Note: the PDK is modified. The flow below ran on ASAP7 with modified .lib files, in which the cells' delays, pin capacitances and power were randomly rescaled. The results are therefore not those of the original ASAP7. The other PDK files (.lef, .gds, wire RC) are unchanged.

$ cat src/rtl/stream_minmax_if.sv
// stream_minmax_if: sample-in / result-out valid-ready bundle for stream_minmax.
interface stream_minmax_if #(
  parameter int DATA_WIDTH  = 8,
  parameter int COUNT_WIDTH = 16
);
  logic                   in_valid;
  logic                   in_ready;
  logic [DATA_WIDTH-1:0]  in_data;
  logic                   in_last;
  logic                   out_valid;
  logic                   out_ready;
  logic [DATA_WIDTH-1:0]  out_min;
  logic [DATA_WIDTH-1:0]  out_max;
  logic [COUNT_WIDTH-1:0] out_count;
  modport slave (
    input  in_valid, in_data, in_last, out_ready,
    output in_ready, out_valid, out_min, out_max, out_count
  );
  modport master (
    output in_valid, in_data, in_last, out_ready,
    input  in_ready, out_valid, out_min, out_max, out_count
  );
endinterface

$ cat src/rtl/stream_minmax.sv
// stream_minmax: per-frame min/max/saturating count over a valid/ready sample stream.
module stream_minmax #(
  parameter int DATA_WIDTH  = 8,
  parameter bit IS_SIGNED   = 1'b0,
  parameter int COUNT_WIDTH = 16
) (
  input logic             clk,
  input logic             rst,
  stream_minmax_if.slave  bus_io
);
  typedef enum logic {ACC, HOLD} state_t;
  state_t                 state_q, state_d;
  logic                   first_q, first_d;
  logic                   valid_q, valid_d;
  logic [DATA_WIDTH-1:0]  min_q, min_d, max_q, max_d;
  logic [COUNT_WIDTH-1:0] cnt_q, cnt_d;
  logic                   accept, fire;
  // Signed ordering: differing MSBs decide directly, otherwise unsigned compare.
  function automatic logic lt(input logic [DATA_WIDTH-1:0] a, input logic [DATA_WIDTH-1:0] b);
    return (IS_SIGNED && (a[DATA_WIDTH-1] != b[DATA_WIDTH-1])) ? a[DATA_WIDTH-1] : (a < b);
  endfunction
  assign bus_io.in_ready  = (state_q == ACC) & ~rst;
  assign bus_io.out_valid = valid_q;
  assign bus_io.out_min   = min_q;
  assign bus_io.out_max   = max_q;
  assign bus_io.out_count = cnt_q;
  assign accept = bus_io.in_valid & bus_io.in_ready;
  assign fire   = valid_q & bus_io.out_ready;
  always_comb begin
    min_d   = accept && (first_q || lt(bus_io.in_data, min_q)) ? bus_io.in_data : min_q;
    max_d   = accept && (first_q || lt(max_q, bus_io.in_data)) ? bus_io.in_data : max_q;
    cnt_d   = !accept ? cnt_q : first_q ? COUNT_WIDTH'(1) : (&cnt_q) ? cnt_q : cnt_q + COUNT_WIDTH'(1);
    first_d = accept ? bus_io.in_last : first_q;
    state_d = (accept && bus_io.in_last) ? HOLD : fire ? ACC : state_q;
    valid_d = (state_d == HOLD);
  end
  always_ff @(posedge clk or posedge rst) begin
    if (rst) begin
      state_q <= ACC;
      first_q <= 1'b1;
      valid_q <= 1'b0;
      min_q   <= '0;
      max_q   <= '0;
      cnt_q   <= '0;
    end else begin
      state_q <= state_d;
      first_q <= first_d;
      valid_q <= valid_d;
      min_q   <= min_d;
      max_q   <= max_d;
      cnt_q   <= cnt_d;
    end
  end
endmodule

$ cat src/flat_wrapper.sv
// flat-port wrapper written by rule: the top's interface ports become plain ports
module stream_minmax_flat 
#(
  parameter int DATA_WIDTH  = 8,
  parameter bit IS_SIGNED   = 1'b0,
  parameter int COUNT_WIDTH = 16
)
  (clk, rst, bus_io_in_valid, bus_io_in_data, bus_io_in_last, bus_io_out_ready, bus_io_in_ready, bus_io_out_valid, bus_io_out_min, bus_io_out_max, bus_io_out_count);
  stream_minmax_if #(.DATA_WIDTH(DATA_WIDTH), .COUNT_WIDTH(COUNT_WIDTH)) bus_io_i ();
  input logic clk;
  input logic rst;
  input wire logic [$bits(bus_io_i.in_valid)-1:0] bus_io_in_valid;
  input wire logic [$bits(bus_io_i.in_data)-1:0] bus_io_in_data;
  input wire logic [$bits(bus_io_i.in_last)-1:0] bus_io_in_last;
  input wire logic [$bits(bus_io_i.out_ready)-1:0] bus_io_out_ready;
  output wire logic [$bits(bus_io_i.in_ready)-1:0] bus_io_in_ready;
  output wire logic [$bits(bus_io_i.out_valid)-1:0] bus_io_out_valid;
  output wire logic [$bits(bus_io_i.out_min)-1:0] bus_io_out_min;
  output wire logic [$bits(bus_io_i.out_max)-1:0] bus_io_out_max;
  output wire logic [$bits(bus_io_i.out_count)-1:0] bus_io_out_count;
  assign bus_io_i.in_valid = bus_io_in_valid;
  assign bus_io_i.in_data = bus_io_in_data;
  assign bus_io_i.in_last = bus_io_in_last;
  assign bus_io_i.out_ready = bus_io_out_ready;
  assign bus_io_in_ready = bus_io_i.in_ready;
  assign bus_io_out_valid = bus_io_i.out_valid;
  assign bus_io_out_min = bus_io_i.out_min;
  assign bus_io_out_max = bus_io_i.out_max;
  assign bus_io_out_count = bus_io_i.out_count;
  stream_minmax #(.DATA_WIDTH(DATA_WIDTH), .IS_SIGNED(IS_SIGNED), .COUNT_WIDTH(COUNT_WIDTH)) u_core (.clk(clk), .rst(rst), .bus_io(bus_io_i));
endmodule
$ cat config.mk
export PLATFORM = asap7
export DESIGN_NAME = stream_minmax_flat
export DESIGN_NICKNAME = d
export VERILOG_FILES = /design/src/rtl/stream_minmax_if.sv /design/src/rtl/stream_minmax.sv /design/src/flat_wrapper.sv
export SDC_FILE = /design/constraint.sdc
export NUM_CORES = 1
export LEC_CHECK = 0
export ABC_AREA = 1
export BUFFER_PORTS_ARGS = -buffer_cell BUFx4_ASAP7_75t_R
export CELL_PAD_IN_SITES_DETAIL_PLACEMENT = 1
export CELL_PAD_IN_SITES_GLOBAL_PLACEMENT = 1
export CORE_MARGIN = 1.2
export CORE_UTILIZATION = 41
export CORNER = TC
export DETAILED_ROUTE_END_ITERATION = 10
export GPL_TIMING_DRIVEN = 0
export PLACE_DENSITY_LB_ADDON = 0.1
export SYNTH_ARGS = -nofsm -noshare
export SYNTH_HDL_FRONTEND = slang
export SYNTH_SLANG_ARGS = --single-unit
export TC_NLDM_LIB_FILES = /design/modified/asap7sc7p5t_AO_RVT_TT_nldm_211120.lib /design/modified/asap7sc7p5t_INVBUF_RVT_TT_nldm_220122.lib /design/modified/asap7sc7p5t_OA_RVT_TT_nldm_211120.lib /design/modified/asap7sc7p5t_SIMPLE_RVT_TT_nldm_211120.lib /design/modified/asap7sc7p5t_SEQ_RVT_TT_nldm_220123.lib
$ cat constraint.sdc
# times in ps, capacitances in fF
create_clock -name clk -period 240 [get_ports clk]
set_clock_uncertainty 5 [all_clocks]
set_input_delay 12 -clock clk [delete_from_list [all_inputs] [get_ports clk]]
set_output_delay 12 -clock clk [all_outputs]
set_load 0.5 [all_outputs]
$ cat asap7_excerpts/config.mk
# Some lines of asap7/config.mk
# The design's config.mk overrides what is set with ?=.
export DONT_USE_CELLS          = *x1p*_ASAP7* *xp*_ASAP7*
export DONT_USE_CELLS          += SDF* ICG*
export PLACE_DENSITY ?= 0.60
export MIN_ROUTING_LAYER       ?= M2
export MIN_CLK_ROUTING_LAYER   ?= M4
export MAX_ROUTING_LAYER       ?= M7
$ cat asap7_excerpts/tech.lef
# Some lines of asap7/lef/asap7_tech_1x_201209.lef
LAYER M1
  TYPE ROUTING ;
  DIRECTION VERTICAL ;
  PITCH 0.036 ;
  WIDTH 0.018 ;
END M1
LAYER M2
  TYPE ROUTING ;
  DIRECTION HORIZONTAL ;
  WIDTH 0.018 ;
  PITCH 0.045 0.036 ;
END M2
LAYER M3
  TYPE ROUTING ;
  DIRECTION VERTICAL ;
  PITCH 0.036 ;
  WIDTH 0.018 ;
END M3
LAYER M4
  TYPE ROUTING ;
  DIRECTION HORIZONTAL ;
  PITCH 0.048 ;
  WIDTH 0.024 ;
END M4
LAYER M5
  TYPE ROUTING ;
  DIRECTION VERTICAL ;
  PITCH 0.048 ;
  WIDTH 0.024 ;
END M5
LAYER M6
  TYPE ROUTING ;
  DIRECTION HORIZONTAL ;
  PITCH 0.064 ;
  WIDTH 0.032 ;
END M6
LAYER M7
  TYPE ROUTING ;
  DIRECTION VERTICAL ;
  PITCH 0.064 ;
  WIDTH 0.032 ;
  TYPE ROUTING ;
  DIRECTION VERTICAL ;
END M7
# Some lines of asap7/lef/asap7sc7p5t_28_R_1x_220121a.lef
SITE asap7sc7p5t
  CLASS CORE ;
  SIZE 0.054 BY 0.270 ;
END asap7sc7p5t
$ cat asap7_excerpts/setRC.tcl
# Some lines of asap7/setRC.tcl
# Resistance in kohm and capacitance in fF, per um of wire. Final timing uses extracted values instead.
set_layer_rc -layer M2 -resistance 4.62311E-02 -capacitance 1.84542E-01
set_layer_rc -layer M3 -resistance 3.63251E-02 -capacitance 1.53955E-01
set_layer_rc -layer M4 -resistance 2.03083E-02 -capacitance 1.89434E-01
set_layer_rc -layer M5 -resistance 1.93005E-02 -capacitance 1.71593E-01
set_layer_rc -layer M6 -resistance 1.18619E-02 -capacitance 1.76146E-01
set_layer_rc -layer M7 -resistance 1.25311E-02 -capacitance 1.47030E-01
set_wire_rc -signal -resistance 3.23151E-02 -capacitance 1.73323E-01
set_wire_rc -clock -resistance 5.13971E-02 -capacitance 1.44549E-01
$ cat asap7_excerpts/modified/cells.lib
/* modified .lib: these are not the original PDK's values */
/* Excerpt of the modified library that the flow read. It holds, for a selection of cell families,
   the type with the most instances after synthesis (run 1). Some cells of the worst setup path
   after synthesis (run 1) are included. Some of that path's arcs have their delay table, with only
   the index points near the path's slews and loads. Further tables are examples, with their first
   few index points only. All files have the units and conditions of the first. Everything else is
   left out. */
/* /design/modified/asap7sc7p5t_AO_RVT_TT_nldm_211120.lib (modified) */
library (asap7sc7p5t_AO_RVT_TT_nldm_211120) {
  delay_model : table_lookup;
  capacitive_load_unit (1,ff);
  leakage_power_unit : "1pW";
  time_unit : "1ps";
  voltage_unit : "1V";
  nom_voltage : 0.7;
  lu_table_template (delay_template_7x7_x1) {
    variable_1 : input_net_transition;
    variable_2 : total_output_net_capacitance;
  }
  cell (AO31x2_ASAP7_75t_R) {
    area : 0.23328;
    pin (Y) {
      direction : output;
      function : "(A1 * A2 * A3) + (B)";
      timing () {
        related_pin : "A2";
        timing_sense : positive_unate;
        timing_type : combinational;
        cell_fall (delay_template_7x7_x1) {
          index_1 ("10, 20, 40, 80");
          index_2 ("2.88, 5.76");
          values ( \
            "19.3668, 23.6626", \
            "21.4424, 25.7447", \
            "24.964, 29.3558", \
            "29.95, 34.4569" \
          );
        }
      }
    }
    pin (A1) {
      direction : input;
      capacitance : 1.38445;
    }
    pin (A2) {
      direction : input;
      capacitance : 1.28868;
    }
    pin (A3) {
      direction : input;
      capacitance : 1.27581;
    }
    pin (B) {
      direction : input;
      capacitance : 1.13972;
    }
  }
  cell (AOI21x1_ASAP7_75t_R) {
    area : 0.11664;
    leakage_power () {
      value : 219.639;
    }
    pin (Y) {
      direction : output;
      function : "(!A1 * !B) + (!A2 * !B)";
    }
    pin (A1) {
      direction : input;
      capacitance : 1.39065;
    }
    pin (A2) {
      direction : input;
      capacitance : 1.20411;
    }
    pin (B) {
      direction : input;
      capacitance : 1.41796;
    }
  }
}
/* /design/modified/asap7sc7p5t_INVBUF_RVT_TT_nldm_220122.lib (modified) */
library (asap7sc7p5t_INVBUF_RVT_TT_nldm_211120) {
  lu_table_template (delay_template_7x7_x1) {
    variable_1 : input_net_transition;
    variable_2 : total_output_net_capacitance;
  }
  power_lut_template (power_template_7x7_x1) {
    variable_1 : input_transition_time;
    variable_2 : total_output_net_capacitance;
  }
  cell (BUFx3_ASAP7_75t_R) {
    area : 0.08748;
    leakage_power () {
      value : 241.47;
    }
    pin (Y) {
      direction : output;
      function : "A";
    }
    pin (A) {
      direction : input;
      capacitance : 0.579223;
    }
  }
  cell (BUFx6f_ASAP7_75t_R) {
    area : 0.1458;
    pin (Y) {
      direction : output;
      function : "A";
      timing () {
        related_pin : "A";
        timing_sense : positive_unate;
        timing_type : combinational;
        cell_fall (delay_template_7x7_x1) {
          index_1 ("5, 10, 20, 40");
          index_2 ("2.88, 5.76, 11.52");
          values ( \
            "15.2216, 17.3801, 20.9895", \
            "16.9784, 19.1388, 22.7555", \
            "20.41, 22.5397, 26.1568", \
            "26.1828, 28.4182, 32.161" \
          );
        }
      }
    }
    pin (A) {
      direction : input;
      capacitance : 1.10664;
    }
  }
  cell (INVx1_ASAP7_75t_R) {
    area : 0.04374;
    leakage_power () {
      value : 83.3888;
    }
    pin (Y) {
      direction : output;
      function : "!A";
      internal_power () {
        related_pin : "A";
        rise_power (power_template_7x7_x1) {
          index_1 ("5, 10");
          index_2 ("0.72, 1.44");
          values ( \
            "0.0936135, 0.0960629", \
            "0.0895025, 0.0918133" \
          );
        }
      }
    }
    pin (A) {
      direction : input;
      capacitance : 0.619928;
    }
  }
  cell (INVx2_ASAP7_75t_R) {
    area : 0.05832;
    pin (Y) {
      direction : output;
      function : "!A";
      timing () {
        related_pin : "A";
        timing_sense : negative_unate;
        timing_type : combinational;
        cell_rise (delay_template_7x7_x1) {
          index_1 ("5, 10, 20, 40");
          index_2 ("1.44, 2.88, 5.76, 11.52");
          values ( \
            "6.29867, 9.1323, 14.7486, 25.7616", \
            "8.03097, 10.8518, 16.4326, 27.5206", \
            "10.7386, 14.3746, 20.1571, 31.1495", \
            "14.4228, 19.481, 26.9769, 38.4122" \
          );
        }
      }
    }
    pin (A) {
      direction : input;
      capacitance : 1.19281;
    }
  }
}
/* /design/modified/asap7sc7p5t_OA_RVT_TT_nldm_211120.lib (modified) */
library (asap7sc7p5t_OA_RVT_TT_nldm_211120) {
  lu_table_template (delay_template_7x7_x1) {
    variable_1 : input_net_transition;
    variable_2 : total_output_net_capacitance;
  }
  cell (OAI21x1_ASAP7_75t_R) {
    area : 0.11664;
    leakage_power () {
      value : 193.317;
    }
    pin (Y) {
      direction : output;
      function : "(!A1 * !A2) + (!B)";
      timing () {
        related_pin : "A1";
        timing_sense : negative_unate;
        timing_type : combinational;
        cell_rise (delay_template_7x7_x1) {
          index_1 ("5, 10");
          index_2 ("0.72, 1.44, 2.88");
          values ( \
            "10.8482, 13.8405, 19.7791", \
            "12.441, 15.4634, 21.4394" \
          );
        }
      }
    }
    pin (A1) {
      direction : input;
      capacitance : 1.14577;
    }
    pin (A2) {
      direction : input;
      capacitance : 0.981072;
    }
    pin (B) {
      direction : input;
      capacitance : 1.28821;
    }
  }
}
/* /design/modified/asap7sc7p5t_SIMPLE_RVT_TT_nldm_211120.lib (modified) */
library (asap7sc7p5t_SIMPLE_RVT_TT_nldm_211120) {
  lu_table_template (delay_template_7x7_x1) {
    variable_1 : input_net_transition;
    variable_2 : total_output_net_capacitance;
  }
  power_lut_template (power_template_7x7_x1) {
    variable_1 : input_transition_time;
    variable_2 : total_output_net_capacitance;
  }
  cell (AND3x1_ASAP7_75t_R) {
    area : 0.08748;
    leakage_power () {
      value : 220.664;
    }
    pin (Y) {
      direction : output;
      function : "(A * B * C)";
      timing () {
        related_pin : "A";
        timing_sense : positive_unate;
        timing_type : combinational;
        cell_rise (delay_template_7x7_x1) {
          index_1 ("5, 10");
          index_2 ("0.72, 1.44");
          values ( \
            "20.37, 23.8876", \
            "21.5751, 25.1367" \
          );
        }
      }
    }
    pin (A) {
      direction : input;
      capacitance : 0.760784;
    }
    pin (B) {
      direction : input;
      capacitance : 0.713389;
    }
    pin (C) {
      direction : input;
      capacitance : 0.712454;
    }
  }
  cell (NAND2x1_ASAP7_75t_R) {
    area : 0.08748;
    leakage_power () {
      value : 151.451;
    }
    pin (Y) {
      direction : output;
      function : "(!A) + (!B)";
      timing () {
        related_pin : "A";
        timing_sense : negative_unate;
        timing_type : combinational;
        cell_rise (delay_template_7x7_x1) {
          index_1 ("5, 10, 20");
          index_2 ("0.72, 1.44, 2.88");
          values ( \
            "13.8015, 17.7439, 25.4333", \
            "16.083, 20.1548, 27.8185", \
            "20.9484, 24.9435, 32.7022" \
          );
        }
      }
    }
    pin (A) {
      direction : input;
      capacitance : 1.0793;
    }
    pin (B) {
      direction : input;
      capacitance : 1.07946;
    }
  }
  cell (NOR2x1_ASAP7_75t_R) {
    area : 0.08748;
    leakage_power () {
      value : 96.8341;
    }
    pin (Y) {
      direction : output;
      function : "(!A * !B)";
      internal_power () {
        related_pin : "B";
        rise_power (power_template_7x7_x1) {
          index_1 ("5, 10");
          index_2 ("0.72, 1.44, 2.88");
          values ( \
            "0.234923, 0.239528, 0.242836", \
            "0.227475, 0.23456, 0.236525" \
          );
        }
      }
    }
    pin (A) {
      direction : input;
      capacitance : 0.991346;
    }
    pin (B) {
      direction : input;
      capacitance : 1.00701;
    }
  }
  cell (NOR3x1_ASAP7_75t_R) {
    area : 0.16038;
    pin (Y) {
      direction : output;
      function : "(!A * !B * !C)";
      timing () {
        related_pin : "A";
        timing_sense : negative_unate;
        timing_type : combinational;
        cell_fall (delay_template_7x7_x1) {
          index_1 ("20, 40, 80");
          index_2 ("2.88, 5.76");
          values ( \
            "14.3509, 20.7937", \
            "18.7086, 25.542", \
            "24.9064, 34.0677" \
          );
        }
      }
    }
    pin (A) {
      direction : input;
      capacitance : 1.30268;
    }
    pin (B) {
      direction : input;
      capacitance : 1.26543;
    }
    pin (C) {
      direction : input;
      capacitance : 1.22285;
    }
  }
  cell (OR2x2_ASAP7_75t_R) {
    area : 0.08748;
    leakage_power () {
      value : 162.201;
    }
    pin (Y) {
      direction : output;
      function : "(A) + (B)";
      timing () {
        related_pin : "A";
        timing_sense : positive_unate;
        timing_type : combinational;
        cell_rise (delay_template_7x7_x1) {
          index_1 ("5, 10");
          index_2 ("1.44, 2.88, 5.76");
          values ( \
            "19.2508, 22.761, 29.0404", \
            "21.0864, 24.6132, 30.8955" \
          );
        }
      }
    }
    pin (A) {
      direction : input;
      capacitance : 0.57259;
    }
    pin (B) {
      direction : input;
      capacitance : 0.588463;
    }
  }
  cell (TIEHIx1_ASAP7_75t_R) {
    area : 0.04374;
    leakage_power () {
      value : 1.52569;
    }
    pin (H) {
      direction : output;
      function : "1";
    }
  }
  cell (XNOR2x2_ASAP7_75t_R) {
    area : 0.16038;
    leakage_power () {
      value : 286.21;
    }
    pin (Y) {
      direction : output;
      function : "(A * B) + (!A * !B)";
      timing () {
        related_pin : "A";
        timing_sense : positive_unate;
        timing_type : combinational;
        when : "B";
        cell_rise (delay_template_7x7_x1) {
          index_1 ("5, 10, 20");
          index_2 ("1.44, 2.88, 5.76");
          values ( \
            "17.8753, 20.892, 26.0726", \
            "18.8178, 21.8341, 27.0158", \
            "20.6529, 23.6592, 28.8216" \
          );
        }
      }
    }
    pin (A) {
      direction : input;
      capacitance : 1.15746;
    }
    pin (B) {
      direction : input;
      capacitance : 1.11901;
    }
  }
}
/* /design/modified/asap7sc7p5t_SEQ_RVT_TT_nldm_220123.lib (modified) */
library (asap7sc7p5t_SEQ_RVT_TT_nldm_220123) {
  lu_table_template (delay_template_7x7) {
    variable_1 : input_net_transition;
    variable_2 : total_output_net_capacitance;
  }
  power_lut_template (passive_power_template_7x1) {
    variable_1 : input_transition_time;
  }
  cell (DFFASRHQNx1_ASAP7_75t_R) {
    area : 0.37908;
    leakage_power () {
      value : 539.598;
    }
    pin (QN) {
      direction : output;
      function : "IQN";
      timing () {
        related_pin : "CLK";
        timing_sense : non_unate;
        timing_type : rising_edge;
        cell_rise (delay_template_7x7) {
          index_1 ("5, 10");
          index_2 ("1.44, 2.88, 5.76, 11.52");
          values ( \
            "46.8723, 53.9513, 65.6602, 85.8112", \
            "48.3023, 55.3862, 67.0959, 87.2471" \
          );
        }
      }
    }
    pin (CLK) {
      direction : input;
      capacitance : 0.416609;
      internal_power () {
        when : "(!D * !RESETN * !SETN * !QN)";
        rise_power (passive_power_template_7x1) {
          index_1 ("5, 10, 20");
          values ( \
            "0.221622, 0.21921, 0.215159" \
          );
        }
      }
    }
    pin (D) {
      direction : input;
      capacitance : 0.505511;
    }
    pin (RESETN) {
      direction : input;
      capacitance : 0.665811;
    }
    pin (SETN) {
      direction : input;
      capacitance : 0.971505;
    }
    ff (IQN,IQNN) {
      clear : "!SETN";
      clocked_on : "CLK";
      next_state : "!D";
      preset : "!RESETN";
    }
  }
}
The following results are with the modified .lib, not the original.
# Cells and area after synthesis (run 1), for the excerpt's cell types
[synth_cell_usage]
columns = ["cell_type", "n", "area_um2"]
rows = [
  ["NOR2x1", 102, 8.923],
  ["INVx1", 57, 2.493],
  ["NOR3x1", 35, 5.613],
  ["DFFASRHQNx1", 34, 12.889],
  ["INVx2", 16, 0.933],
  ["AOI21x1", 12, 1.400],
  ["XNOR2x2", 8, 1.283],
  ["AND3x1", 8, 0.700],
  ["OAI21x1", 6, 0.700],
  ["BUFx3", 6, 0.525],
  ["NAND2x1", 6, 0.525],
  ["BUFx6f", 2, 0.292],
  ["AO31x2", 1, 0.233],
  ["OR2x2", 1, 0.087],
  ["TIEHIx1", 1, 0.044],
  ["other types (16)", 36, 4.505],
  ["all cells", 331, 41.145],
]

# Slew, load and delay along the worst setup path after synthesis (run 1)
# No wires, ideal clock.
[synth_launch]
kind = "register to register"
launch_clock_arrival_ps = 0.0
[synth_arcs]
columns = ["cell_type", "arc", "edge_in_out", "in_slew_ps", "output_load_fF", "arc_delay_ps"]
rows = [
  ["DFFASRHQNx1", "CLK -> QN", "rise -> rise", 0.0, 4.08, 57.4],
  ["NOR2x1", "A -> Y", "rise -> fall", 40.9, 4.25, 22.4],
  ["INVx1", "A -> Y", "fall -> rise", 26.5, 1.21, 15.3],
  ["NOR3x1", "B -> Y", "rise -> fall", 17.4, 1.19, 11.1],
  ["INVx2", "A -> Y", "fall -> rise", 12.7, 4.99, 15.9],
  ["NOR3x1", "A -> Y", "rise -> fall", 23.4, 3.30, 16.0],
  ["AO31x2", "A2 -> Y", "fall -> fall", 22.6, 5.70, 26.1],
  ["BUFx6f", "A -> Y", "fall -> fall", 18.9, 11.44, 25.7],
  ["NOR3x1", "A -> Y", "fall -> rise", 17.0, 1.01, 9.2],
  ["NOR2x1", "B -> Y", "rise -> fall", 15.6, 1.19, 8.4],
  ["INVx2", "A -> Y", "fall -> rise", 9.7, 0.51, 6.1],
]
[synth_path_end]
arrival_time_ps = 213.7
required_ps = 219.9
path_slack_ps = 6.2

The following results are with the modified .lib, not the original.
==> key figures, run 1 <==
Status
  – Outcome: finished, final reports clean

Drt
  – DRT Pass-1 Iters: 2
  – DRC viols: 0
  – Starting DRT DRC Count: 34
  – Via count: 2956
  – Routed WL: 887 µm
  – DRT antenna net count: 0
  – Routed WL per cell: 1.702 µm
  – Vias per cell: 5.674

GRT
  – Vias in the first global route: 2986
  – Global Route Usage Sum: 0.07270
  – First-pass GRT wire length: 1430 µm
  – Grt total ovfl: 0
  – Pin count of the biggest net entering global routing: 35

Job
  – Max-Cap Viols: 0

Synth
  – Synth Cell Area: 41.15 µm²
  – Top area cells in the synthesized netlist: DFFASRHQNx1 (31%), NOR2x1 (22%), NOR3x1 (14%)
  – Cells after Synth: 331
  – Syn Area/Cell: 0.1243 µm²
  – Synthesis Warnings: 1
  – Share of the synthesized area in the top cell type: 0.3133
  – Cell accounting for the most synthesized area: DFFASRHQNx1
  – Synth cell types: 31
  – Yosys reg bits: 34
  – Sequential cell area fraction in the yosys report: 0.3133

Timing
  – Tightest Pin Transition: 277.7 ps
  – Setup violators final: 0
  – Period minus WS final: 229.8 ps
  – Hold Fails Final Rpt: 0
  – Fin Setup TNS: 0 ps
  – Rel. slew slack: 0.1322
  – Maximum clock rate: 4351 MHz
  – Final Cycle Share: 0.9577
  – Slew Limit Fails: 0

Power
  – Net Switching: 350.0 µW
  – P_leak: 55.70 nW
  – Power Internal: 403.2 µW
  – Combinational cell fraction of total power: 0.571
  – Sw frac: 0.4647
  – Worst vdd ir: 5.183 mV
  – Sequential power share: 0.292
  – Clock group share of total power: 0.138
  – Pwr per Cell Area: 14240 nW/µm²
  – Pwr Total: 753.3 µW

Die
  – Num ports: 47
  – Row count: 36
  – Core box area: 96.58 µm²
  – Initial Util: 0.4260
  – Die Y: 12.42 µm
  – Chip width: 12.42 µm
  – Die ar.: 154.2 µm²

Placed design
  – Placed Area: 48.67 µm²
  – Routability Congestion: 0.5383
  – Placed Cells incl. Taps: 475
  – I/O Buffers: 39
  – DPL Wire Length: 621.1 µm

Critical path
  – Worst Setup End Kind: flip-flop
  – Slowest cell delay on critical path: 60 ps
  – Worst-path cell chain: NOR2x1 -> INVx1 -> NOR3x1 -> INVx2 -> NOR3x1 -> INVx1 -> NOR3x1 -> NOR3x1 -> NOR2x1 -> NOR2x1 -> INVx1
  – Slowest cell on crit path: DFFASRHQNx1
  – Startpoint Class: flip-flop
  – Worst EP arrival: 261 ps
  – Setup Crit Path Kind: reg2reg
  – Most used cell, CP: NOR3x1
  – Crit path required time: 271 ps
  – Crit-path max FO: 4

Clock tree
  – Clk root buf: BUFx2
  – CTS HTree Levels: 2
  – Clock buffer depth: 2
  – CTS tree: built
  – Reg clk slew, reported paths: 34 ps
  – Worst-Skew Late Latency: 51 ps
  – Clock sink count: 34
  – CTS Buf Count: 5

Cells and area
  – Final cell count without fillers: 521
  – Register area: 12.89 µm²
  – Fraction of layout cells with a size suffix above 1: 0.3274
  – Multi-input gate area: 23.09 µm²
  – Antenna diodes: 0
  – Fillers: 738
  – Fin nets: 461
  – Synthesis-to-layout area growth: 28.53%
  – Finished Cell Area: 52.88 µm²

Min path
  – Worst Hold Class: in2reg
stage by stage:
stage / hold slack, ps / worst slack (ps) / utilization
5_1_grt: 7.381 / -1.052 / 0.5476
2_1_floorplan: 5.474 / 6.168 / -
3_5_place_dp: 27.28 / -11.52 / 0.5039
6_report: 10.18 / 10.15 / 0.5476
3_3_place_gp: 26.80 / -9.214 / 0.5039
4_1_cts: 7.812 / -1.528 / 0.5383
timing repair:
action,in CTS,in global routing
gates cloned,1,0
setup buffers,9,9
endpoints found under the setup margin,31,25
endpoints found under the hold margin,17,0
gates resized for setup,4,3
hold buffers,19,0
pin swaps,0,4
flip-flops by register name (all words and copies together), names as in the netlist:
register                 count
u_core.bus_io.out_max        8
u_core.state_q               1
u_core.first_q               1
u_core.bus_io.out_min        8
u_core.bus_io.out_count     16
routing by layer:
| layer | vias to the layer above | GRT usage | share of wire | routed length (µm) |
|---|---|---|---|---|
| M1 | 1182 | - | - | - |
| M2 | 1632 | 0.1722 | 0.42 | 375 |
| M3 | 110 | 0.1462 | 0.49 | 439 |
| M4 | 32 | 0.01834 | 0.054 | 48 |
| M5 | 0 | 0.01675 | 0.027 | 24 |
| M6 | 0 | 0 | 0 | 0 |
| M7 | - | 0 | 0 | 0 |
power groups by stage:
stage          clock [mW]  combinational [mW]  sequential (mW)
4_1_cts             0.106               0.424            0.221
6_report            0.104               0.430            0.220
3_5_place_dp            0               0.397            0.233
2_1_floorplan           0               0.308            0.226
3_3_place_gp            0               0.393            0.231
5_1_grt             0.111               0.456            0.223
cell families after synthesis:
| logic type | after synthesis | synth area share |
|---|---|---|
| other | 1 | 0.001063 |
| and+or+nand+nor | 165 | 0.4327 |
| buffers and inverters | 91 | 0.1244 |
| DFF | 34 | 0.3133 |
| AOI/OAI and AO/OA | 31 | 0.09355 |
| xor gates and xnor gates | 9 | 0.03508 |
cell type report:
class,instances,share of cell area
Buffer,15,0.02923
Clock buffer,7,0.01627
Tie cell,34,0.02812
Tap cell,72,0.03970
Multi-Input combinational cell,205,0.4367
Sequential cell,34,0.2437
Clock inverter,1,0.001103
Timing Repair Buffer,77,0.1340
Inverter,76,0.07113
path summary, 6_finish.rpt:
check / slack, ps / start / depth (start not counted) / end
hold / removal: 10 / bus_io_in_valid / 4 / u_core.first_q
max in group asynchronous: 99 / rst / 2 / u_core.first_q
min in group asynchronous: 41 / rst / 2 / u_core.bus_io.out_count[12]
setup reg to reg: 10 / u_core.bus_io.out_count[3] / 11 / u_core.bus_io.out_count[9]
setup / recovery: 10 / u_core.bus_io.out_count[3] / 11 / u_core.bus_io.out_count[9]
hold reg to reg: 55 / u_core.bus_io.out_max[0] / 3 / u_core.bus_io.out_max[0]
synth_stat cells, drive strengths merged:
master     count
AND2           4
AND3           8
AO21           3
AO22           1
AO31           1
AOI21         12
AOI211         1
AOI22          5
BUF           15
DFFASRHQN     34
INV           76
NAND2          7
NOR2         108
NOR3          37
OA21           2
OAI21          6
OR2            1
TIEHI          1
XNOR2          8
XOR2           1
critical path, delay by kind of cell, from the launching register on:
kind | cells | cell delay (ps)
buffers and inverters | 4 | 49
AND/OR/NAND/NOR | 7 | 99
flip-flops | 1 | 60
cells in the final DEF (no fill, tap or decap):
master | synthesis | routed
NOR2x1 | 102 | 102
INVx1 | 57 | 56
BUFx4 | 0 | 39
NOR3x1 | 35 | 35
DFFASRHQNx1 | 34 | 34
TIEHIx1 | 1 | 34
BUFx2 | 5 | 28
BUFx3 | 6 | 25
INVx2 | 16 | 17
AOI21x1 | 12 | 12
XNOR2x2 | 8 | 8
AND3x1 | 8 | 8
NAND2x1 | 6 | 6
NOR2x2 | 6 | 6
OAI21x1 | 6 | 6
AOI22x1 | 5 | 5
AND2x2 | 4 | 4
BUFx4f | 2 | 2
AO21x1 | 2 | 2
NOR3x2 | 2 | 2
BUFx6f | 2 | 2
OA21x2 | 2 | 2
INVx5 | 0 | 1
AO22x1 | 1 | 1
INVx3 | 1 | 1
AOI211x1 | 1 | 1
INVx4 | 1 | 1
AO31x2 | 1 | 1
NAND2x2 | 1 | 1
INVx6 | 1 | 1
BUFx12f | 0 | 1
OR2x2 | 1 | 1
XOR2x2 | 1 | 1
AO21x2 | 1 | 1
BUFx8 | 0 | 1
BUFx16f | 0 | 1
No activity file was read; power rests on OpenSTA's default activity.
==> inputs of run 2 (changes only) <==
- RECOVER_POWER: default -> 100
The following results are with the modified .lib, not the original.
==> key figures, run 2 (synthesized netlist as in run 1, its figures left out) <==
Status
  – Outcome: finished, final reports clean (unchanged)

Power
  – Combinational cell fraction of total power: 0.570 (was 0.571)
  – Power Internal: 400.8 µW (was 403.2 µW)
  – Sw frac: 0.4656 (was 0.4647)
  – P_leak: 55.26 nW (was 55.70 nW)
  – Net Switching: 349.3 µW (was 350.0 µW)
  – Worst vdd ir: 5.181 mV (was 5.183 mV)
  – Pwr per Cell Area: 14210 nW/µm² (was 14240 nW/µm²)
  – Sequential power share: 0.292 (about the same)
  – Clock group share of total power: 0.138 (about the same)

Cells and area
  – Commonest non-fill, non-tap cells in the layout: NOR2x1 (102), INVx1 (57), BUFx4 (39) (was NOR2x1 (102), INVx1 (56), BUFx4 (39))
  – Fraction of layout cells with a size suffix above 1: 0.3252 (was 0.3274)
  – Antenna diodes: 0 (unchanged)
  – Final cell count without fillers: 521 (unchanged)
  – Fillers: 738 (unchanged)
  – Fin nets: 461 (unchanged)
  – Commonest non-fill, non-tap cell in the layout: NOR2x1 (unchanged)
  – Largest register FFs: 16 (unchanged)
  – Synthesis-to-layout area growth: 28.28% (was 28.53%)

Drt
  – DRC viols: 0 (unchanged)
  – Vias per cell: 5.685 (was 5.674)
  – DRT antenna net count: 0 (unchanged)
  – Via count: 2962 (was 2956)
  – DR WL M4: 48 µm (unchanged)
  – M3 WL: 439 µm (unchanged)
  – Starting DRT DRC Count: 33 (was 34)
  – DRT Pass-1 Iters: 2 (unchanged)
  – Routed WL: 886 µm (was 887 µm)
  – Routed WL per cell: 1.701 µm (was 1.702 µm)
  – M2 wire length: 373 µm (was 375 µm)

Placed design
  – Placed Cells incl. Taps: 475 (unchanged)
  – Routability Congestion: 0.5383 (unchanged)
  – I/O Buffers: 39 (unchanged)
  – DPL Wire Length: 621.1 µm (unchanged)

Timing
  – Slew Limit Fails: 0 (unchanged)
  – Period minus WS final: 229.9 ps (was 229.8 ps)
  – Rel. slew slack: 0.1321 (was 0.1322)
  – Setup violators final: 0 (unchanged)
  – Hold Fails Final Rpt: 0 (unchanged)
  – Maximum clock rate: 4350 MHz (was 4351 MHz)
  – Fin Setup TNS: 0 ps (unchanged)
  – Final Cycle Share: 0.9578 (was 0.9577)
  – Tightest Pin Transition: 277.7 ps (about the same)

Die
  – Row count: 36 (unchanged)
  – Num ports: 47 (unchanged)
  – Die ar.: 154.2 µm² (unchanged)
  – Chip width: 12.42 µm (unchanged)
  – Initial Util: 0.4260 (unchanged)
  – Core box area: 96.58 µm² (unchanged)
  – Die Y: 12.42 µm (unchanged)

Clock tree
  – CTS Buf Count: 5 (unchanged)
  – Clk root buf: BUFx2 (unchanged)
  – Worst-Skew Late Latency: 50 ps (was 51 ps)
  – CTS HTree Levels: 2 (unchanged)
  – Clock buffer depth: 2 (unchanged)
  – CTS tree: built (unchanged)
  – Reg clk slew, reported paths: 34 ps (about the same)
  – Clock sink count: 34 (unchanged)

GRT
  – Global Route Usage Sum: 0.07270 (unchanged)
  – First-pass GRT wire length: 1430 µm (unchanged)
  – Vias in the first global route: 2986 (unchanged)
  – Grt total ovfl: 0 (unchanged)
  – Pin count of the biggest net entering global routing: 35 (unchanged)

Critical path
  – Worst EP arrival: 261 ps (about the same)
  – CP bufs+invs: 0 (was 4)
  – Slowest cell on crit path: DFFASRHQNx1 (unchanged)
  – Worst-path cell chain: XNOR2x2 -> NOR2x1 -> NAND2x1 -> NOR2x1 -> NOR2x1 -> NOR2x2 -> NOR2x2 -> NOR2x1 -> NOR2x1 (was NOR2x1 -> INVx1 -> NOR3x1 -> INVx2 -> NOR3x1 -> INVx1 -> NOR3x1 -> NOR3x1 -> NOR2x1 -> NOR2x1 -> INVx1)
  – Most used cell, CP: NOR2x1 (was NOR3x1)
  – Crit-path max FO: 9 (was 4)
  – Slowest cell delay on critical path: 66 ps (was 60 ps)
  – Crit path required time: 272 ps (was 271 ps)
  – CP top delay family: simple AND/OR/NAND/NOR gates (unchanged)
  – Worst Setup End Kind: flip-flop (unchanged)
  – Setup Crit Path Kind: reg2reg (unchanged)
  – Startpoint Class: flip-flop (unchanged)

Min path
  – Worst Hold Class: in2reg (unchanged)

Job
  – Max-Cap Viols: 0 (unchanged)
run 2: changes by cell type in the layout (fill, tap and decap cells not counted):
| cell | delta |
|---|---|
| BUFx2 | +6 |
| INVx1 | +1 |
| INVx2 | -1 |
| BUFx3 | -6 |
run 2: tightest hold or removal path, cell delays in order:
cell and delay [ps]:
BUFx4 19, AND2x2 21, OA21x2 22, INVx1 6
run 2: path summary, 6_finish.rpt:
check / startpoint / end / slack [ps] / cells past startpoint
max: u_core.bus_io.out_max[7] / u_core.bus_io.out_max[2] / 10 / 9
min reg2reg: u_core.bus_io.out_max[0] / u_core.bus_io.out_max[0] / 55 / 3
max reg2reg: u_core.bus_io.out_max[7] / u_core.bus_io.out_max[2] / 10 / 9
min: bus_io_in_valid / u_core.first_q / 10 / 4
max in group asynchronous: rst / u_core.first_q / 99 / 2
min in group asynchronous: rst / u_core.bus_io.out_count[12] / 41 / 2
run 2: final cells by class:
cell class	instances	area, µm²	area share
inverters	76	3.747	0.07099
clock inverters	1	0.05832	0.001105
flip-flops and latches	34	12.89	0.2442
clock buffers	7	0.8602	0.01630
plain buffers	15	1.545	0.02928
tie cells	34	1.487	0.02818
multi-input cells	205	23.09	0.4376
well taps	72	2.100	0.03978
repair buffers	77	6.998	0.1326
run 2: layer usage:
metal / up-vias / global-route usage / part of all wire
M6: 0 / 0 / 0
M3: 113 / 0.1462 / 0.50
M1: 1182 / - / -
M7: - / 0 / 0
M5: 0 / 0.01675 / 0.027
M4: 32 / 0.01834 / 0.054
M2: 1635 / 0.1722 / 0.42
run 2: stage by stage:
stage / total power [mW] / hold WS, ps / instance area (µm²) / util / setup WS, ps
4_1_cts: 0.7513 / 7.812 / 51.99 / 0.5383 / -1.528
5_1_grt: 0.7873 / 7.381 / 52.78 / 0.5465 / -0.4833
3_3_place_gp: 0.6246 / 26.80 / 48.67 / 0.5039 / -9.214
2_1_floorplan: 0.5337 / 5.474 / 42.59 / - / 6.168
6_report: 0.7502 / 10.18 / 52.78 / 0.5465 / 10.14
3_5_place_dp: 0.6301 / 27.28 / 48.67 / 0.5039 / -11.52
run 2: repair_timing:
action / 4_1_cts / 5_1_grt
setup buffers: 9 / 9
resized for setup: 4 / 3
hold endpoints to repair: 17 / 0
pin swaps: 0 / 4
setup endpoints to repair: 31 / 25
gates cloned: 1 / 0
hold buffers: 19 / 0
run 2: power groups by stage:
stage          registers, mW  logic, mW  clock network (mW)
2_1_floorplan          0.226      0.308                   0
3_3_place_gp           0.231      0.393                   0
3_5_place_dp           0.233      0.397                   0
4_1_cts                0.221      0.424               0.106
5_1_grt                0.223      0.453               0.111
6_report               0.219      0.428               0.103
==> inputs of run 3 (changes only) <==
- CORE_UTILIZATION: 41 -> 40
- PLACE_DENSITY: default -> 0.75
- PLACE_DENSITY_LB_ADDON: 0.1 -> default
- clock period: 240 -> 250 ps (I/O delays scaled with it)
The following results are with the modified .lib, not the original.
==> key figures, run 3 (synthesized netlist as in run 1, its figures left out) <==
Timing
  – Slew Limit Fails: 0 (unchanged)
  – Tightest Pin Transition: 277.6 ps (was 277.7 ps)
  – Rel. slew slack: 0.1324 (was 0.1321)
  – Setup violators final: 0 (unchanged)
  – Fin Setup TNS: 0 ps (unchanged)
  – Worst hold slack: 11.02 ps (was 10.18 ps)
  – Final Cycle Share: 0.9530 (was 0.9578)
  – Final setup margin: 11.76 ps (was 10.14 ps)
  – Period minus WS final: 238.2 ps (was 229.9 ps)
  – Hold Fails Final Rpt: 0 (unchanged)
  – Maximum clock rate: 4197 MHz (was 4350 MHz)

Placed design
  – DPL Wire Length: 632.5 µm (was 621.1 µm)
  – Placed Cells incl. Taps: 477 (was 475)
  – Place WS: -2.678 ps (was -11.52 ps)
  – I/O Buffers: 39 (unchanged)
  – Placed Area: 48.73 µm² (was 48.67 µm²)
  – Routability Congestion: 0.5371 (was 0.5383)

Drt
  – DRT antenna net count: 0 (unchanged)
  – Vias per cell: 5.671 (was 5.685)
  – DRC viols: 0 (unchanged)
  – DR WL M4: 52 µm (was 48 µm)
  – DRT Pass-1 Iters: 3 (was 2)
  – M2 wire length: 360 µm (was 373 µm)
  – M3 WL: 420 µm (was 439 µm)
  – Starting DRT DRC Count: 58 (was 33)
  – Top Layer Used: M5 (unchanged)
  – Routed WL: 857 µm (was 886 µm)
  – Routed WL per cell: 1.658 µm (was 1.701 µm)
  – Via count: 2932 (was 2962)

Clock tree
  – CTS Buf Count: 5 (unchanged)
  – Reg clk slew, reported paths: 31 ps (was 34 ps)
  – CTS tree: built (unchanged)
  – Clk root buf: BUFx2 (unchanged)
  – Clock sink count: 34 (unchanged)
  – Worst-Skew Late Latency: 50 ps (about the same)
  – Clock buffer depth: 2 (unchanged)
  – CTS HTree Levels: 2 (unchanged)

Cells and area
  – Fin nets: 455 (was 461)
  – Synthesis-to-layout area growth: 26.22% (was 28.28%)
  – Multi-input gate area: 23.04 µm² (was 23.09 µm²)
  – Commonest non-fill, non-tap cells in the layout: NOR2x1 (102), INVx1 (61), BUFx4 (39) (was NOR2x1 (102), INVx1 (57), BUFx4 (39))
  – Fillers: 775 (was 738)
  – Finished Cell Area: 51.93 µm² (was 52.78 µm²)
  – Final cell count without fillers: 517 (was 521)
  – Largest register FFs: 16 (unchanged)
  – Commonest non-fill, non-tap cell in the layout: NOR2x1 (unchanged)
  – Fraction of layout cells with a size suffix above 1: 0.3047 (was 0.3252)
  – Register area: 12.89 µm² (unchanged)
  – Antenna diodes: 0 (unchanged)
  – Final Core Density: 0.5148 (was 0.5465)

GRT
  – Vias in the first global route: 2985 (was 2986)
  – Pin count of the biggest net entering global routing: 35 (unchanged)
  – Grt total ovfl: 0 (unchanged)
  – Global Route Usage Sum: 0.06730 (was 0.07270)
  – First-pass GRT wire length: 1413 µm (was 1430 µm)

Die
  – Initial Util: 0.4079 (was 0.4260)
  – Chip width: 12.54 µm (was 12.42 µm)
  – Row count: 37 (was 36)
  – Num ports: 47 (unchanged)
  – Die Y: 12.54 µm (was 12.42 µm)
  – Core box area: 100.9 µm² (was 96.58 µm²)
  – Die ar.: 157.3 µm² (was 154.2 µm²)

Critical path
  – Startpoint Class: flip-flop (unchanged)
  – Worst EP arrival: 269 ps (was 261 ps)
  – Crit-path max FO: 10 (was 9)
  – Reg2Reg Setup Slack: 12 ps (was 10 ps)
  – Setup Crit Path Kind: reg2reg (unchanged)
  – Crit path required time: 281 ps (was 272 ps)
  – Worst Setup End Kind: flip-flop (unchanged)

Power
  – P_leak: 52.83 nW (was 55.26 nW)
  – Pwr per Cell Area: 13380 nW/µm² (was 14210 nW/µm²)
  – Pwr Total: 694.7 µW (was 750.2 µW)
  – Worst vdd ir: 4.305 mV (was 5.181 mV)

Status
  – Outcome: finished, final reports clean (unchanged)

Min path
  – Worst Hold Class: in2reg (unchanged)

Job
  – Max-Cap Viols: 0 (unchanged)
[run 3: area by class of cell]
type | count | share of cell area
repair buffers | 71 | 0.1252
tie cells | 34 | 0.02864
plain buffers | 15 | 0.02948
multi-input cells | 205 | 0.4436
clock buffers | 7 | 0.01179
inverters | 76 | 0.07047
well taps | 74 | 0.04155
clock inverters | 1 | 0.001123
flip-flops and latches | 34 | 0.2482
[run 3: path summary, 6_finish.rpt]
kind	depth (start not counted)	startpoint	endpoint
min in group asynchronous	2	rst	u_core.state_q
max in group asynchronous	2	rst	u_core.first_q
worst min-delay path	5	bus_io_in_data[2]	u_core.bus_io.out_min[2]
worst max register to register	6	u_core.first_q	u_core.bus_io.out_min[4]
worst min register to register	3	u_core.bus_io.out_max[0]	u_core.bus_io.out_max[0]
worst max-delay path	6	u_core.first_q	u_core.bus_io.out_min[4]
[run 3: worst max-delay path: stages, from the launching register on]
cell	delay, ps
DFFASRHQNx1	54
BUFx2	44
INVx3	38
NOR2x2	32
NOR2x2	26
NOR2x1	12
NOR2x1	7
[run 3: what timing repair did]
item                                   in CTS  in global routing
setup endpoints to repair                  13                 28
setup buffers                               4                  8
gates cloned                                0                  1
hold buffers                               19                  0
pin swaps                                   0                  2
endpoints found under the hold margin      17                  0
gates resized for setup                     0                  5
[run 3: power by group]
part / switching, mW / internal (mW)
sequential: 0.0475 / 0.163
combinational: 0.229 / 0.175
clock: 0.0524 / 0.0267
total: 0.329 / 0.365
[run 3: per-layer routing]
metal | up-vias | global-route usage
M7 | - | 0
M6 | 0 | 0
M5 | 0 | 0.02059
M4 | 29 | 0.01753
M3 | 109 | 0.1363
M2 | 1623 | 0.1524
M1 | 1171 | -
